[src/rtl/analogue_acquisition_sequencer_if.sv]
// Bundles the control, sample and buffer-write signals of the acquisition sequencer.
//   master : host / decimator side; drives arm, abort, lengths, samples and trigger,
//            and observes the buffer write port and status.
//   slave  : the sequencer itself.
// Signals:
//   arm, abort                 single-cycle start/re-arm and cancel requests
//   pretrig_len, posttrig_len  capture lengths, latched when an arm is accepted
//   sample_valid, sample_data  decimated sample stream
//   trigger                    trigger qualifier, meaningful only with sample_valid
//   dec_en                     decimator enable
//   wr_en, wr_addr, wr_data    capture RAM write port
//   trig_addr                  buffer address of the trigger sample
//   busy, done                 capture in progress / capture complete
interface analogue_acquisition_sequencer_if #(
    parameter int unsigned DATA_WIDTH = 8,
    parameter int unsigned ADDR_WIDTH = 10
);
    logic                  arm;
    logic                  abort;
    logic [ADDR_WIDTH-1:0] pretrig_len;
    logic [ADDR_WIDTH-1:0] posttrig_len;
    logic                  sample_valid;
    logic [DATA_WIDTH-1:0] sample_data;
    logic                  trigger;
    logic                  dec_en;
    logic                  wr_en;
    logic [ADDR_WIDTH-1:0] wr_addr;
    logic [DATA_WIDTH-1:0] wr_data;
    logic [ADDR_WIDTH-1:0] trig_addr;
    logic                  busy;
    logic                  done;

    modport master (
        output arm, abort, pretrig_len, posttrig_len, sample_valid, sample_data, trigger,
        input  dec_en, wr_en, wr_addr, wr_data, trig_addr, busy, done
    );

    modport slave (
        input  arm, abort, pretrig_len, posttrig_len, sample_valid, sample_data, trigger,
        output dec_en, wr_en, wr_addr, wr_data, trig_addr, busy, done
    );
endinterface

[src/rtl/analogue_acquisition_sequencer.sv]
// Sequences one triggered capture into a circular sample buffer: fills a pre-trigger
// region, honours the first trigger after that fill, writes the post-trigger samples
// and stops with the buffer stable until re-armed.
// Ports:
//   clk  system clock
//   rst  synchronous active-high reset
//   bus  slave side of analogue_acquisition_sequencer_if (control, samples, RAM writes)
// All outputs are registered; a sample accepted in cycle N is written in cycle N+1.
module analogue_acquisition_sequencer #(
    parameter int unsigned DATA_WIDTH = 8,
    parameter int unsigned ADDR_WIDTH = 10
) (
    input  logic                           clk,
    input  logic                           rst,
    analogue_acquisition_sequencer_if.slave bus
);
    localparam int unsigned CntWidth = ADDR_WIDTH + 1;

    typedef enum logic [2:0] {StIdle, StPre, StArmed, StPost, StDone} state_e;

    state_e                state_q, state_d;
    logic [ADDR_WIDTH-1:0] ptr_q, ptr_d;
    // One counter serves both the pre-trigger and the post-trigger phase.
    logic [CntWidth-1:0]   cnt_q, cnt_d, cnt_inc;
    logic [ADDR_WIDTH-1:0] pre_len_q, pre_len_d;
    logic [ADDR_WIDTH-1:0] post_len_q, post_len_d;
    logic [ADDR_WIDTH-1:0] trig_addr_q, trig_addr_d;
    logic [ADDR_WIDTH-1:0] wr_addr_q;
    logic [DATA_WIDTH-1:0] wr_data_q;
    logic                  wr_en_q, wr_en_d;
    logic                  busy_q, busy_d;
    logic                  done_q, done_d;

    assign cnt_inc = cnt_q + 1'b1;

    always_comb begin
        state_d     = state_q;
        ptr_d       = ptr_q;
        cnt_d       = cnt_q;
        pre_len_d   = pre_len_q;
        post_len_d  = post_len_q;
        trig_addr_d = trig_addr_q;
        wr_en_d     = 1'b0;

        if (bus.abort) begin
            // Abort wins over everything, including a sample arriving this cycle.
            state_d = StIdle;
        end else begin
            case (state_q)
                StIdle, StDone: begin
                    if (state_q == StIdle) begin
                        ptr_d = '0;
                        cnt_d = '0;
                    end
                    if (bus.arm) begin
                        ptr_d      = '0;
                        cnt_d      = '0;
                        pre_len_d  = bus.pretrig_len;
                        post_len_d = bus.posttrig_len;
                        state_d    = (bus.pretrig_len == '0) ? StArmed : StPre;
                    end
                end
                StPre: begin
                    // Trigger is deliberately ignored until the pre-trigger fill completes.
                    if (bus.sample_valid) begin
                        wr_en_d = 1'b1;
                        ptr_d   = ptr_q + 1'b1;
                        cnt_d   = cnt_inc;
                        if (cnt_inc == {1'b0, pre_len_q}) begin
                            cnt_d   = '0;
                            state_d = StArmed;
                        end
                    end
                end
                StArmed: begin
                    if (bus.sample_valid) begin
                        wr_en_d = 1'b1;
                        ptr_d   = ptr_q + 1'b1;
                        if (bus.trigger) begin
                            trig_addr_d = ptr_q;
                            cnt_d       = '0;
                            state_d     = (post_len_q == '0) ? StDone : StPost;
                        end
                    end
                end
                StPost: begin
                    if (bus.sample_valid) begin
                        wr_en_d = 1'b1;
                        ptr_d   = ptr_q + 1'b1;
                        cnt_d   = cnt_inc;
                        if (cnt_inc == {1'b0, post_len_q}) begin
                            state_d = StDone;
                        end
                    end
                end
                default: state_d = StIdle;
            endcase
        end

        busy_d = (state_d == StPre) || (state_d == StArmed) || (state_d == StPost);
        done_d = (state_d == StDone);
    end

    always_ff @(posedge clk) begin
        if (rst) begin
            state_q     <= StIdle;
            ptr_q       <= '0;
            cnt_q       <= '0;
            pre_len_q   <= '0;
            post_len_q  <= '0;
            trig_addr_q <= '0;
            wr_addr_q   <= '0;
            wr_data_q   <= '0;
            wr_en_q     <= 1'b0;
            busy_q      <= 1'b0;
            done_q      <= 1'b0;
        end else begin
            state_q     <= state_d;
            ptr_q       <= ptr_d;
            cnt_q       <= cnt_d;
            pre_len_q   <= pre_len_d;
            post_len_q  <= post_len_d;
            trig_addr_q <= trig_addr_d;
            wr_en_q     <= wr_en_d;
            busy_q      <= busy_d;
            done_q      <= done_d;
            // Address/data hold their last written value between writes.
            if (wr_en_d) begin
                wr_addr_q <= ptr_q;
                wr_data_q <= bus.sample_data;
            end
        end
    end

    assign bus.dec_en    = busy_q;
    assign bus.busy      = busy_q;
    assign bus.done      = done_q;
    assign bus.wr_en     = wr_en_q;
    assign bus.wr_addr   = wr_addr_q;
    assign bus.wr_data   = wr_data_q;
    assign bus.trig_addr = trig_addr_q;
endmodule

[src/flat_wrapper.sv]
// flat-port wrapper written by rule: the top's interface ports become plain ports
module analogue_acquisition_sequencer_flat 
#(
    parameter int unsigned DATA_WIDTH = 8,
    parameter int unsigned ADDR_WIDTH = 10
)
  (clk, rst, bus_arm, bus_abort, bus_pretrig_len, bus_posttrig_len, bus_sample_valid, bus_sample_data, bus_trigger, bus_dec_en, bus_wr_en, bus_wr_addr, bus_wr_data, bus_trig_addr, bus_busy, bus_done);
  analogue_acquisition_sequencer_if #(.DATA_WIDTH(DATA_WIDTH), .ADDR_WIDTH(ADDR_WIDTH)) bus_i ();
  input  logic clk;
  input  logic rst;
  input wire logic [$bits(bus_i.arm)-1:0] bus_arm;
  input wire logic [$bits(bus_i.abort)-1:0] bus_abort;
  input wire logic [$bits(bus_i.pretrig_len)-1:0] bus_pretrig_len;
  input wire logic [$bits(bus_i.posttrig_len)-1:0] bus_posttrig_len;
  input wire logic [$bits(bus_i.sample_valid)-1:0] bus_sample_valid;
  input wire logic [$bits(bus_i.sample_data)-1:0] bus_sample_data;
  input wire logic [$bits(bus_i.trigger)-1:0] bus_trigger;
  output wire logic [$bits(bus_i.dec_en)-1:0] bus_dec_en;
  output wire logic [$bits(bus_i.wr_en)-1:0] bus_wr_en;
  output wire logic [$bits(bus_i.wr_addr)-1:0] bus_wr_addr;
  output wire logic [$bits(bus_i.wr_data)-1:0] bus_wr_data;
  output wire logic [$bits(bus_i.trig_addr)-1:0] bus_trig_addr;
  output wire logic [$bits(bus_i.busy)-1:0] bus_busy;
  output wire logic [$bits(bus_i.done)-1:0] bus_done;
  assign bus_i.arm = bus_arm;
  assign bus_i.abort = bus_abort;
  assign bus_i.pretrig_len = bus_pretrig_len;
  assign bus_i.posttrig_len = bus_posttrig_len;
  assign bus_i.sample_valid = bus_sample_valid;
  assign bus_i.sample_data = bus_sample_data;
  assign bus_i.trigger = bus_trigger;
  assign bus_dec_en = bus_i.dec_en;
  assign bus_wr_en = bus_i.wr_en;
  assign bus_wr_addr = bus_i.wr_addr;
  assign bus_wr_data = bus_i.wr_data;
  assign bus_trig_addr = bus_i.trig_addr;
  assign bus_busy = bus_i.busy;
  assign bus_done = bus_i.done;
  analogue_acquisition_sequencer #(.DATA_WIDTH(DATA_WIDTH), .ADDR_WIDTH(ADDR_WIDTH)) u_core (.clk(clk), .rst(rst), .bus(bus_i));
endmodule
[config.mk]
export PLATFORM = ihp-sg13g2
export DESIGN_NAME = analogue_acquisition_sequencer_flat
export DESIGN_NICKNAME = d
export VERILOG_FILES = /design/src/rtl/analogue_acquisition_sequencer_if.sv /design/src/rtl/analogue_acquisition_sequencer.sv /design/src/flat_wrapper.sv
export SDC_FILE = /design/constraint.sdc
export NUM_CORES = 1
export LEC_CHECK = 0
export ABC_AREA = 1
export BUFFER_PORTS_ARGS = -buffer_cell sg13g2_buf_2
export CAP_MARGIN = 20
export CELL_PAD_IN_SITES_DETAIL_PLACEMENT = 1
export CELL_PAD_IN_SITES_GLOBAL_PLACEMENT = 1
export CORE_ASPECT_RATIO = 0.6
export CORE_MARGIN = 30
export CORE_UTILIZATION = 40
export DETAILED_ROUTE_END_ITERATION = 8
export PLACE_DENSITY = 0.81
export RECOVER_POWER = 100
export SLEW_MARGIN = 20
export SYNTH_ARGS = -nofsm -noshare
export SYNTH_HDL_FRONTEND = slang
export SYNTH_SLANG_ARGS = --single-unit
[constraint.sdc]
create_clock -name clk -period 1.4 [get_ports clk]
set_input_delay 0.07 -clock clk [delete_from_list [all_inputs] [get_ports clk]]
set_output_delay 0.07 -clock clk [all_outputs]
set_load 0.1 [all_outputs]
; After elaboration in Yosys (flattened, before gate mapping)
; Index checks and enable logic that the tools add are counted.
; W data, S select, Z words.
[word_totals]
regBits = 75
input_bits = 34
wordCells = 69
[classes]
add_sub_neg = 2
eq_ne = 16
mux = 26
bitwise = 1
reduce_logical = 13
[ops]
columns = op, count
row1 = $mux W11, 7
row2 = $pmux W11 S4, 1
row3 = $mux W10, 3
row4 = $mux W3, 9
row5 = $eq A11 B10 Y1, 2
row6 = $logic_not A10 Y1, 2
row7 = $pmux W10 S2, 1
row8 = $eq A3 B2 Y1 const B, 4
row9 = $pmux W3 S4, 1
row10 = $add A11 B1 Y11 const B, 1
row11 = $add A10 B1 Y10 const B, 1
row12 = $ne A2 B2 Y1 const B, 4
row13 = $reduce_and A4 Y1, 2
row14 = $reduce_and A7 Y1, 1
row15 = $eq A3 B1 Y1 const B, 2
row16 = $eq A3 B3 Y1 const B, 2
row17 = $reduce_bool A4 Y1, 1
row18 = $logic_not A3 Y1, 1
row19 = $mux W1, 3
row20 = $ne A3 B2 Y1 const B, 1
row21 = $reduce_and A3 Y1, 1
row22 = $reduce_or A3 Y1, 1
row23 = $logic_or A1 B1 Y1, 2
row24 = $mux W2, 1
row25 = 4 further kinds, 4

; Depth between registers and ports, before layout
; Gate-level depths: netlist of run 1.
[logic_depth]
ltp_word = 9
mapped_depth = 18

; Least setup slack after synthesis of run 1
; No wires, ideal clock.
[synth_timing]
kind = register to register
start = reg u_core.cnt_q[0]
end = reg u_core.cnt_q[7]
arrival_ps = 1438
setup_slack_ps = -164
path_stages_with_launch = 14
n_path_buf = 2
period_less_slack_ps = 1564
path_cell_list = dfrbpq_1 -> buf_8 -> nand2_2 -> nor3_2 -> nand3_1 -> nor2_2 -> nand4_1 -> xnor2_1 -> nor2_2 -> nand3_1 -> buf_4 -> nand2_2 -> or2_1 -> a21oi_1
[synth_via]
elab_chain_cells = 5
word_cells_on_any_way = 6
classes_between = 1 x add/sub / 1 x eq/ne / 4 x mux
[synth_lines]
columns = item, line_no
row1 = "start, declared", analogue_acquisition_sequencer.sv:24  ; logic [CntWidth-1:0] cnt_q, cnt_d, cnt_inc;
row2 = "start signal, assigned", analogue_acquisition_sequencer.sv:120  ; cnt_q <= cnt_d;
row3 = $add A11 B1 Y11 *, analogue_acquisition_sequencer.sv:34  ; assign cnt_inc = cnt_q + 1'b1;
row4 = $eq A11 B10 Y1, analogue_acquisition_sequencer.sv:69  ; if (cnt_inc == {1'b0, pre_len_q}) begin
row5 = $mux W11, analogue_acquisition_sequencer.sv:69
row6 = $mux W11, analogue_acquisition_sequencer.sv:65  ; if (bus.sample_valid) begin
row7 = $pmux W11 S4 *, analogue_acquisition_sequencer.sv:49  ; case (state_q)
; Mark *: on every way between the ends. The rest lies on a longest branch, timed or not. The select of a mux whose other input is x is not followed.
; A chain may end at the register's enable or synchronous reset.

; Final worst setup path of run 1
[layout_timing]
start = reg u_core.cnt_q[0]
end = reg u_core.cnt_q[2]
; Same word-level chain as after synthesis.

==> results of run 1 <==
-- path summary, 6_finish.rpt --
check                     start                   to  slack [ns]  cells past startpoint
min          bus_pretrig_len[0]  u_core.pre_len_q[0]        0.02                      3
min reg2reg     u_core.ptr_q[3]      u_core.ptr_q[3]        0.30                      2
max             u_core.cnt_q[0]      u_core.cnt_q[2]       -0.44                     13
max reg2reg     u_core.cnt_q[0]      u_core.cnt_q[2]       -0.44                     13
-- kinds of logic (layout without fill, tap and decap cells) --
group,Yosys count,after routing
AO/OA/AOI/OAI,116,116
XOR/XNOR,13,13
buffers and inverters,85,291
flip-flops,74,74
other,1,74
AND/OR/NAND/NOR,167,167
-- power by group --
| group | internal [mW] | switching (mW) |
|---|---|---|
| registers | 2.94 | 0.0269 |
| clock network | 1.79 | 0.805 |
| logic | 0.141 | 0.290 |
| total | 4.88 | 1.12 |
-- cell type report --
cell class | instances | area [um^2] | share of cell area (%)
Inverter | 64 | 363 | 3.66
Timing Repair Buffer | 195 | 1750 | 17.7
Tie cell | 74 | 537 | 5.42
Sequential cell | 74 | 3640 | 36.7
Clock buffer | 26 | 815 | 8.22
Clock inverter | 6 | 32.7 | 0.330
Multi-Input combinational cell | 296 | 2770 | 28.0
-- per-layer routing --
layer / GRT usage, % / share of wire (%)
Metal2: 19.2 / 54
Metal3: 11.3 / 40
Metal4: 0.379 / 4.9
Metal5: 0 / 0.099
-- stage by stage --
stage          hold WS [ns]  power (mW)  instance area (um^2)  util (%)  TNS (ns)
2_1_floorplan         0.129        3.22                  7330         -     -1.48
3_3_place_gp          0.236        3.34                  8390      50.8     -3.99
3_5_place_dp          0.241        3.35                  8390      50.8     -6.53
4_1_cts             0.00574        5.99                  9780      59.2     -4.73
5_1_grt              0.0162        6.14                  9910      60.0    -11.96
6_report             0.0167        6.00                  9910      60.0     -7.73
-- repair_timing --
action,in CTS,in global routing
setup buffers,11,10
hold endpoints to repair,26,1
pin swaps,16,22
hold buffers,23,1
gates resized for setup,22,40
setup endpoints to repair,24,43
-- state kept, by name, summed over array words and instances, names as in the netlist --
name	count
u_core.ptr_q	10
u_core.bus.wr_en	1
u_core.bus.wr_data	8
u_core.state_q	2
u_core.bus.trig_addr	10
u_core.cnt_q	11
u_core.pre_len_q	10
u_core.bus.busy	1
u_core.bus.wr_addr	10
u_core.post_len_q	10
u_core.bus.done	1
-- worst min-delay path, stage by stage --
cell and delay, ns:
buf_2 0.07, o21ai_1 0.10, a21oi_1 0.04
-- cell usage in the layout (no fill, tap or decap), types with 13 or more instances in the layout --
| cell type | netlist | routed |
|---|---|---|
| dlygate4sd3_1 | 0 | 24 |
| nor2_1 | 36 | 25 |
| a21oi_1 | 61 | 58 |
| buf_16 | 0 | 16 |
| tiehi | 1 | 74 |
| nor2_2 | 3 | 14 |
| nand2_1 | 62 | 49 |
| nand2_2 | 2 | 15 |
| buf_2 | 1 | 48 |
| nand3_1 | 24 | 24 |
| dfrbpq_1 | 74 | 67 |
| o21ai_1 | 53 | 53 |
| nand4_1 | 13 | 13 |
| inv_1 | 64 | 62 |
| buf_1 | 18 | 129 |
==> qor.csv, run 1 <==
metric,value,unit
outcome,"finished, violations left",
failing checks,"max-fanout violations, negative setup slack",
final setup vio count,38,
Rel. slew slack,82.0,%
Initial Util,41.2,%
DP HPWL,14.7,mm
TritonCTS clock tree,done,
synth-to-layout area growth,45.8,%
Avg WL per Cell,28.8,um
CORE AREA,0.0165,mm^2
H-tree levels,4,
crit end category,flip-flop,
cell row count,26,
critical path's top delay family,simple AND/OR/NAND/NOR gates,
cell taking the most area after synthesis,dfrbpq_1,
Worst Tran Pin Value,0.451,ns
Die X,228,um
main combinational cell family by area after synthesis,simple AND/OR/NAND/NOR gates,
Final period util,132,%
Syn Std Cell Area,0.00679,mm^2
CP Launch Type,flip-flop,
drt first pass iters,4,
CTS buffer count,17,
sequential-to-total area share from yosys stat,53.4,%
# IOs,66,
Die Ht,161,um
Synth area leaders,"dfrbpq_1, a21oi_1, o21ai_1",
Antenna Cells,0,
crit path cell chain,"nand2_2, nor3_2, nand3_1, buf_4, nor2_2, nand4_1, buf_2, xnor2_1, nor2_2, nand3_1, buf_2, nand4_1, a21oi_1",
nets,756,
vias post-DR,4148,
"Hold Vio Cnt, Final",0,
Synth cell types,27,
synth cell count leaders,"dfrbpq_1, inv_1, nand2_1",
Buffers on Ports,65,
clock transition at the registers of the reported paths,0.03,ns
total track usage,7.52,%
clock sinks,74,
post-synthesis compound-gate area fraction,15.6,%
critical path arrival,2.01,ns
ys flop type,dfrbpq_1,
Worst-Skew Late Latency,0.30,ns
largest net degree at the start of global routing,17,
clk buf depth,2,
CP max stage delay,0.20,ns
Yosys warning count,1,
Crit Path Max Fanout,5,
pwr dens,606,mW/mm^2
simple-gate share of the synthesized area,20.5,%
"flops & latches, synth",74,
max frequency,0.543,GHz
Metal3 wire len,8.57,mm
layout cell share with drive strength beyond 1,16.6,%
Crit-path slowest cell,dfrbpq_2,
Layout fillers,1184,
Placed Cells,658,
vias in the first global route,4295,
minimum clock period,1.84,ns
post-route insts no fill,735,
Root Driver,buf_8,
Clock Skews,0.00482,ns
Post-Syn Instances,456,
worst IR drop on VDD,8.53,mV
Metal4 WL post-DR,1.04,mm
GP Congestion,0.504,
CP required,1.57,ns
n_taps,0,
Starting DRT DRC Count,311,
first-pass GRT wire length,31.0,mm
LEAKAGE,383,nW
pins over their fanout limit,1,
Critical path buffers and inverters,3,
GRT overflow,0,
Slew Limit Fails,0,
DP Worst Slack,-0.474,ns
initial antenna violation count,0,
RSZ-0062 raised after global routing,true,
Metal2 wire length,11.5,mm
share of the synthesized area in the top cell type,53.4,%
die area,0.0367,mm^2
Max-cap violations,0,
Mean Syn Cell Area,14.9,um^2
post-synthesis mux area share,0,%
Remaining DRCs,0,
"count leader, synth",dfrbpq_1,
setup ws final,-0.441,ns
fraction of synthesized cell area in xor and xnor cells,2.78,%
CP Class,reg -> reg,
antenna-violating nets left,0,
Hold Path Class,in -> reg,
via/cell ratio,5.64,
final WL,21.2,mm
Power figures use the tool's default switching activity.
==> run 2, diff against run 1 <==
--- a/config.mk
+++ b/config.mk
@@ -6,8 +6,8 @@
 export NUM_CORES = 1
 export LEC_CHECK = 0
 export ABC_AREA = 1
-export BUFFER_PORTS_ARGS = -buffer_cell sg13g2_buf_2
-export CAP_MARGIN = 20
+export BUFFER_PORTS_ARGS = -buffer_cell sg13g2_buf_4
+export CAP_MARGIN = 30
 export CELL_PAD_IN_SITES_DETAIL_PLACEMENT = 1
 export CELL_PAD_IN_SITES_GLOBAL_PLACEMENT = 1
 export CORE_ASPECT_RATIO = 0.6
==> run 2 against run 1 <==
The run still ends with max-fanout violations, negative setup slack unresolved. Via count up 6.3%. Utilization up 2.4 points. Final cell count up 1.2%. Global-route usage up 0.15 points. Die area unchanged. Sequential power about the same. Maximum frequency down 2.4%. Clock-buffer cell count down 9. Combinational power up 12%. Highest routed layer unchanged.
==> qor.csv, run 2 (synthesis gave the netlist of run 1 again) <==
metric,value,unit,change
Antenna Cells,0,,unchanged
outcome,"finished, violations left",,unchanged
Remaining DRCs,0,,unchanged
FF-to-FF Start,u_core.cnt_q[0],,unchanged
clk buf depth,2,,unchanged
initial antenna violation count,0,,unchanged
Critical path buffers and inverters,4,,was 3
Max-cap violations,0,,unchanged
most frequent cells in the layout,"buf_1, tiehi, dfrbpq_1",,unchanged
synth-to-layout area growth,51.7,%,was 45.8%
Root Driver,buf_8,,unchanged
minimum clock period,1.89,ns,was 1.84 ns
nets,774,,was 756
largest net degree at the start of global routing,17,,unchanged
crit path cell chain,"buf_8, nand3_1, buf_2, nand2_2, buf_1, nand3_1, nand2_1, nand2_1, nor2_2, nand2_2, nor2_2, nand2_2, nor2b_2, nand3_1, buf_1, o21ai_1, nand2_1, nand2_1",,"was nand2_2, nor3_2, nand3_1, buf_4, nor2_2, nand4_1, buf_2, xnor2_1, nor2_2, nand3_1, buf_2, nand4_1, a21oi_1"
Fin Hold WS,0.0579,ns,was 0.0167 ns
CP max stage delay,0.21,ns,was 0.20 ns
# IOs,66,,unchanged
setup ws final,-0.486,ns,was -0.441 ns
Placed Cells,659,,was 658
global route hottest layer,Metal2,,unchanged
Crit Path Max Fanout,5,,unchanged
antenna-violating nets left,0,,unchanged
die area,0.0367,mm^2,unchanged
vias in the first global route,4342,,was 4295
drt first pass iters,5,,was 4
RSZ-0062 raised after global routing,true,,unchanged
CP required,1.58,ns,was 1.57 ns
Buffers on Ports,65,,unchanged
final setup vio count,45,,was 38
Die Ht,161,um,unchanged
placed inst area,0.00881,mm^2,was 0.00839 mm^2
max FFs per register,11,,unchanged
pins over their fanout limit,1,,unchanged
H-tree levels,4,,unchanged
TritonCTS clock tree,done,,unchanged
critical path arrival,2.06,ns,was 2.01 ns
Metal2 usage in global routing,19.7,%,was 19.2%
design area,0.0103,mm^2,was 0.00991 mm^2
Initial Util,41.2,%,unchanged
Metal3 Resource Use GR,11.6,%,was 11.3%
"Hold Vio Cnt, Final",0,,unchanged
DP HPWL,14.3,mm,was 14.7 mm
GP Congestion,0.509,,was 0.504
WHS Endpoint,u_core.state_q[1],,was u_core.pre_len_q[0]
vias post-DR,4410,,was 4148
crit end category,flip-flop,,unchanged
total track usage,7.67,%,was 7.52%
hold path cells,4,,was 3
failing checks,"max-fanout violations, negative setup slack",,unchanged
GRT overflow,0,,unchanged
CTS buffer count,17,,unchanged
Starting DRT DRC Count,354,,was 311
Avg WL per Cell,31.8,um,was 28.8 um
CORE AREA,0.0165,mm^2,unchanged
Rel. slew slack,81.7,%,was 82.0%
Crit-path slowest cell,dfrbpq_2,,unchanged
via/cell ratio,5.93,,was 5.64
layout cell share with drive strength beyond 1,18.5,%,was 16.6%
clock transition at the registers of the reported paths,0.03,ns,about the same
pwr dens,579,mW/mm^2,was 606 mW/mm^2
CP Class,reg -> reg,,unchanged
worst IR drop on VDD,15.8,mV,was 8.53 mV
Final period util,135,%,was 132%
Worst-Skew Late Latency,0.30,ns,about the same
clock sinks,74,,unchanged
cell row count,26,,unchanged
post-route insts no fill,744,,was 735
r2r endpoint,u_core.bus.done,,was u_core.cnt_q[2]
Worst R2R Setup Slack,-0.49,ns,was -0.44 ns
first-pass GRT wire length,31.5,mm,was 31.0 mm
LEAKAGE,371,nW,was 383 nW
"most common cell after layout, fill and taps aside",buf_1,,unchanged
Hold Path Class,in -> reg,,unchanged
Slew Limit Fails,0,,unchanged
"most used cell, CP",nand2_1,,
Clock Skews,0.00486,ns,was 0.00482 ns
final WL,23.7,mm,was 21.2 mm
Worst Tran Pin Value,0.460,ns,was 0.451 ns
Die X,228,um,unchanged
setup TNS,-7.26,ns,was -7.73 ns
max frequency,0.530,GHz,was 0.543 GHz
CP Launch Type,flip-flop,,unchanged
Worst Reg-to-Reg Cells,18,,was 13
min-delay src,bus_abort,,was bus_pretrig_len[0]
Top reg by flops,u_core.cnt_q,,unchanged
n_taps,0,,unchanged
critical path's top delay family,simple AND/OR/NAND/NOR gates,,unchanged
Metal4 Track Usage GR,0.237,%,was 0.379%
## run 2: layout make-up
type | count | area (um^2)
clock buffer | 17 | 749
clock inverter | 6 | 32.7
fill | 1137 | 6210
inverter | 64 | 356
multi-input combinational | 296 | 2810
sequential | 74 | 3630
tie | 74 | 537
timing repair buffer | 213 | 2190
## run 2: per-stage QoR
step | power, mW | setup slack (ns) | util (%)
6_report | 5.97 | -0.486 | 62.4
2_1_floorplan | 3.22 | -0.164 | -
4_1_cts | 5.92 | -0.317 | 62.2
3_5_place_dp | 3.38 | -0.468 | 53.4
3_3_place_gp | 3.37 | -0.340 | 53.4
5_1_grt | 6.10 | -0.597 | 62.4
## run 2: power by group
part	internal (mW)	switching (mW)	total, mW
Sequential	2.94	0.0274	2.97
Clock	1.72	0.794	2.52
Combinational	0.178	0.305	0.482
## run 2: repair_timing
action,4_1_cts,5_1_grt
setup buffers,14,22
setup endpoints to repair,35,27
hold buffers,28,0
resized for setup,27,44
endpoints found under the hold margin,31,0
pin swaps,12,27
## run 2: worst max-delay path by stage
stage	endpoint	cells after the start	from	slack [ns]
2_1_floorplan	u_core.cnt_q[7]	13	u_core.cnt_q[0]	-0.16
3_3_place_gp	u_core.cnt_q[9]	17	u_core.cnt_q[0]	-0.34
3_5_place_dp	u_core.cnt_q[9]	15	u_core.cnt_q[1]	-0.47
4_1_cts	u_core.cnt_q[9]	12	u_core.cnt_q[1]	-0.32
5_1_grt	u_core.bus.done	18	u_core.cnt_q[0]	-0.60
6_report	u_core.bus.done	18	u_core.cnt_q[0]	-0.49
## run 2: worst reg2reg max path, delay by kind of cell (launching register included)
family / cells / stage delay, ns
buffers and inverters: 4 / 0.40
DFF: 1 / 0.21
AOI/OAI and AO/OA: 1 / 0.09
and+or+nand+nor: 13 / 1.07
## run 2: layer usage
layer   vias to the layer above  share of wire (%)  routed length (um)
Metal5                        -              0.047                  11
Metal4                        4                5.8                1380
Metal3                      182                 40                9450
Metal2                     2167                 54               12800
Metal1                     2057                  -                   -
==> run 3, diff against run 2 <==
--- a/config.mk
+++ b/config.mk
@@ -5,17 +5,18 @@
 export SDC_FILE = /design/constraint.sdc
 export NUM_CORES = 1
 export LEC_CHECK = 0
-export ABC_AREA = 1
+export ABC_AREA = 0
 export BUFFER_PORTS_ARGS = -buffer_cell sg13g2_buf_4
 export CAP_MARGIN = 30
 export CELL_PAD_IN_SITES_DETAIL_PLACEMENT = 1
 export CELL_PAD_IN_SITES_GLOBAL_PLACEMENT = 1
 export CORE_ASPECT_RATIO = 0.6
 export CORE_MARGIN = 30
-export CORE_UTILIZATION = 40
+export CORE_UTILIZATION = 41
 export DETAILED_ROUTE_END_ITERATION = 8
 export PLACE_DENSITY = 0.81
 export RECOVER_POWER = 100
+export SETUP_SLACK_MARGIN = 0.02
 export SLEW_MARGIN = 20
 export SYNTH_ARGS = -nofsm -noshare
 export SYNTH_HDL_FRONTEND = slang
==> run 3 against run 2 <==
The flow still finishes with violations (max-fanout violations, negative setup slack). Clock skew up 0.0084 ns. Die area up 6.0%. Clock power down 3%. First-iteration DRC count down 43%. Global-route usage down 0.32 points. Worst hold slack better by 0.029 ns. Power down 3.5%. Clock-buffer cell count unchanged. Via count down 1.4%. Synthesized cell count up 9.0%. Utilization down 1.3 points. Sequential share of layout area down 2.0 points.
==> qor.csv, run 3 <==
metric,value,unit,change
outcome,"finished, violations left",,unchanged
failing checks,"max-fanout violations, negative setup slack",,unchanged
"count leader, synth",nand2_1,,was dfrbpq_1
synth-to-layout area growth,44.2,%,was 51.7%
max FFs per register,11,,unchanged
via/cell ratio,5.53,,was 5.93
CORE AREA,0.0179,mm^2,was 0.0165 mm^2
sequential-to-total area share from yosys stat,47.8,%,was 53.4%
clk buf depth,2,,unchanged
first-pass GRT wire length,32.2,mm,was 31.5 mm
vias post-DR,4350,,was 4410
Rel. slew slack,82.1,%,was 81.7%
most frequent cells in the layout,"buf_1, nand2_1, tiehi",,"was buf_1, tiehi, dfrbpq_1"
n_taps,0,,unchanged
GRT overflow,0,,unchanged
share of the synthesized area in the top cell type,47.8,%,was 53.4%
post-synthesis mux area share,0.479,%,was 0%
FF-to-FF Start,u_core.cnt_q[2],,was u_core.cnt_q[0]
Hold Path Class,in -> reg,,unchanged
pwr dens,527,mW/mm^2,was 579 mW/mm^2
largest net degree at the start of global routing,17,,unchanged
"flops & latches, synth",74,,unchanged
Worst-Skew Late Latency,0.30,ns,about the same
synth cell count leaders,"nand2_1, dfrbpq_1, a21oi_1",,"was dfrbpq_1, inv_1, nand2_1"
CP Class,reg -> reg,,unchanged
clock sinks,74,,unchanged
antenna-violating nets left,0,,unchanged
CP required,1.57,ns,was 1.58 ns
Post-Syn Instances,497,,was 456
main combinational cell family by area after synthesis,simple AND/OR/NAND/NOR gates,,unchanged
clock transition at the registers of the reported paths,0.03,ns,about the same
initial antenna violation count,0,,unchanged
final WL,21.7,mm,was 23.7 mm
Buffers on Ports,65,,unchanged
cell row count,27,,was 26
Starting DRT DRC Count,202,,was 354
Fin Hold WS,0.0869,ns,was 0.0579 ns
LEAKAGE,418,nW,was 371 nW
Top reg by flops,u_core.cnt_q,,unchanged
H-tree levels,4,,unchanged
drt first pass iters,4,,was 5
post-synthesis compound-gate area fraction,11.5,%,was 15.6%
Root Driver,buf_8,,unchanged
minimum clock period,1.73,ns,was 1.89 ns
Worst Setup SP,u_core.cnt_q[2],,was u_core.cnt_q[0]
die area,0.0389,mm^2,was 0.0367 mm^2
fraction of synthesized cell area in xor and xnor cells,3.83,%,was 2.78%
ys flop type,dfrbpq_1,,unchanged
"most common cell after layout, fill and taps aside",buf_1,,unchanged
Mean Syn Cell Area,15.3,um^2,was 14.9 um^2
Max-cap violations,0,,unchanged
Remaining DRCs,0,,unchanged
total track usage,7.35,%,was 7.67%
"Hold Vio Cnt, Final",0,,unchanged
simple-gate share of the synthesized area,29.0,%,was 20.5%
setup ws final,-0.327,ns,was -0.486 ns
Synth area leaders,"dfrbpq_1, nand2_1, a21oi_1",,"was dfrbpq_1, a21oi_1, o21ai_1"
min-delay src,bus_abort,,unchanged
Die Ht,165,um,was 161 um
CTS buffer count,17,,unchanged
Synth cell types,35,,was 27
Initial Util,42.4,%,was 41.2%
GP Congestion,0.538,,was 0.509
cell taking the most area after synthesis,dfrbpq_1,,unchanged
DP HPWL,16.4,mm,was 14.3 mm
vias in the first global route,4681,,was 4342
Die X,236,um,was 228 um
RSZ-0062 raised after global routing,true,,unchanged
Final period util,123,%,was 135%
Worst Tran Pin Value,0.450,ns,was 0.460 ns
Antenna Cells,0,,unchanged
Slew Limit Fails,0,,unchanged
worst IR drop on VDD,9.51,mV,was 15.8 mV
layout cell share with drive strength beyond 1,14.0,%,was 18.5%
Crit Path Max Fanout,5,,unchanged
final setup vio count,14,,was 45
pins over their fanout limit,1,,unchanged
Clock Skews,0.0133,ns,was 0.00486 ns
# IOs,66,,unchanged
Syn Std Cell Area,0.00758,mm^2,was 0.00679 mm^2
max frequency,0.579,GHz,was 0.530 GHz
Yosys warning count,1,,unchanged
crit end category,flip-flop,,unchanged
CP Launch Type,flip-flop,,unchanged
TritonCTS clock tree,done,,unchanged
nets,817,,was 774
DP Worst Slack,-0.363,ns,was -0.468 ns
critical path arrival,1.89,ns,was 2.06 ns
Avg WL per Cell,27.6,um,was 31.8 um
run 3: cell count changes in the layout (fill, tap and decap cells not counted), moves of 7 or more:
cell      delta
nand2_1     +72
nor2_2      -10
o21ai_1     -35
buf_1       +25
nor2b_1      +9
inv_1       -42
buf_2        -8
nand2b_1     +9
nand2_2     -20
and2_1       +7
nand3_1     -15
run 3: worst max-delay path, cell delays in order (launching register included):
cell and delay (ns):
dfrbpq_2 0.20, buf_8 0.08, and4_2 0.21, buf_1 0.10, a21oi_1 0.07, or4_1 0.18
a221oi_1 0.17, and4_2 0.23, buf_1 0.08, nor2b_1 0.03, o21ai_1 0.16, a21oi_1 0.10
run 3: layer usage:
layer   routed length, um  global-route usage, %
Metal5                  0                 0.0981
Metal4                518                 0.0690
Metal3               9960                   12.2
Metal2              11300                   17.6
run 3: path summary, 6_finish.rpt:
path | to | slack, ns | depth (start not counted)
max | u_core.state_q[1] | -0.33 | 11
min reg2reg | u_core.bus.wr_addr[4] | 0.30 | 2
min | u_core.bus.busy | 0.09 | 3
max reg2reg | u_core.state_q[1] | -0.33 | 11
run 3: timing repair:
action | CTS | global route
resized for setup | 21 | 29
setup endpoints to repair | 15 | 17
hold buffers | 29 | 0
pin swaps | 27 | 30
endpoints found under the hold margin | 29 | 0
cloned | 0 | 0
setup buffers | 30 | 19
run 3: metrics by stage:
stage	total power [mW]	utilization (%)	TNS (ns)	cells	cell area (um^2)
finish	5.76	61.1	-3.58	787	10900
global route	5.91	61.1	-4.77	787	10900
CTS	5.79	61.4	-3.09	774	11000
detailed placement	3.28	52.6	-3.36	693	9400
global placement	3.26	52.6	-1.93	693	9400
floorplan	3.13	-	-0.991	570	8140
run 3: power breakdown:
group	internal [mW]	total [mW]	switching, mW
logic	0.171	0.384	0.213
registers	2.91	2.94	0.0236
clock network	1.72	2.44	0.719
run 3: cell families (layout without fill, tap and decap cells):
| group | Yosys count | in the layout |
|---|---|---|
| AO/OA/AOI/OAI | 92 | 92 |
| XOR/XNOR | 20 | 20 |
| buffers and inverters | 59 | 276 |
| flip-flops | 74 | 74 |
| multiplexers | 2 | 2 |
| other | 1 | 74 |
| AND/OR/NAND/NOR | 249 | 249 |
run 3: area by class of cell:
class,instances,area (um^2)
Sequential cell,74,3640
Multi-Input combinational cell,363,3470
Tie cell,74,537
Fill cell,1231,6950
Timing Repair Buffer,235,2400
Inverter,18,98.0
Clock buffer,17,749
Clock inverter,6,32.7
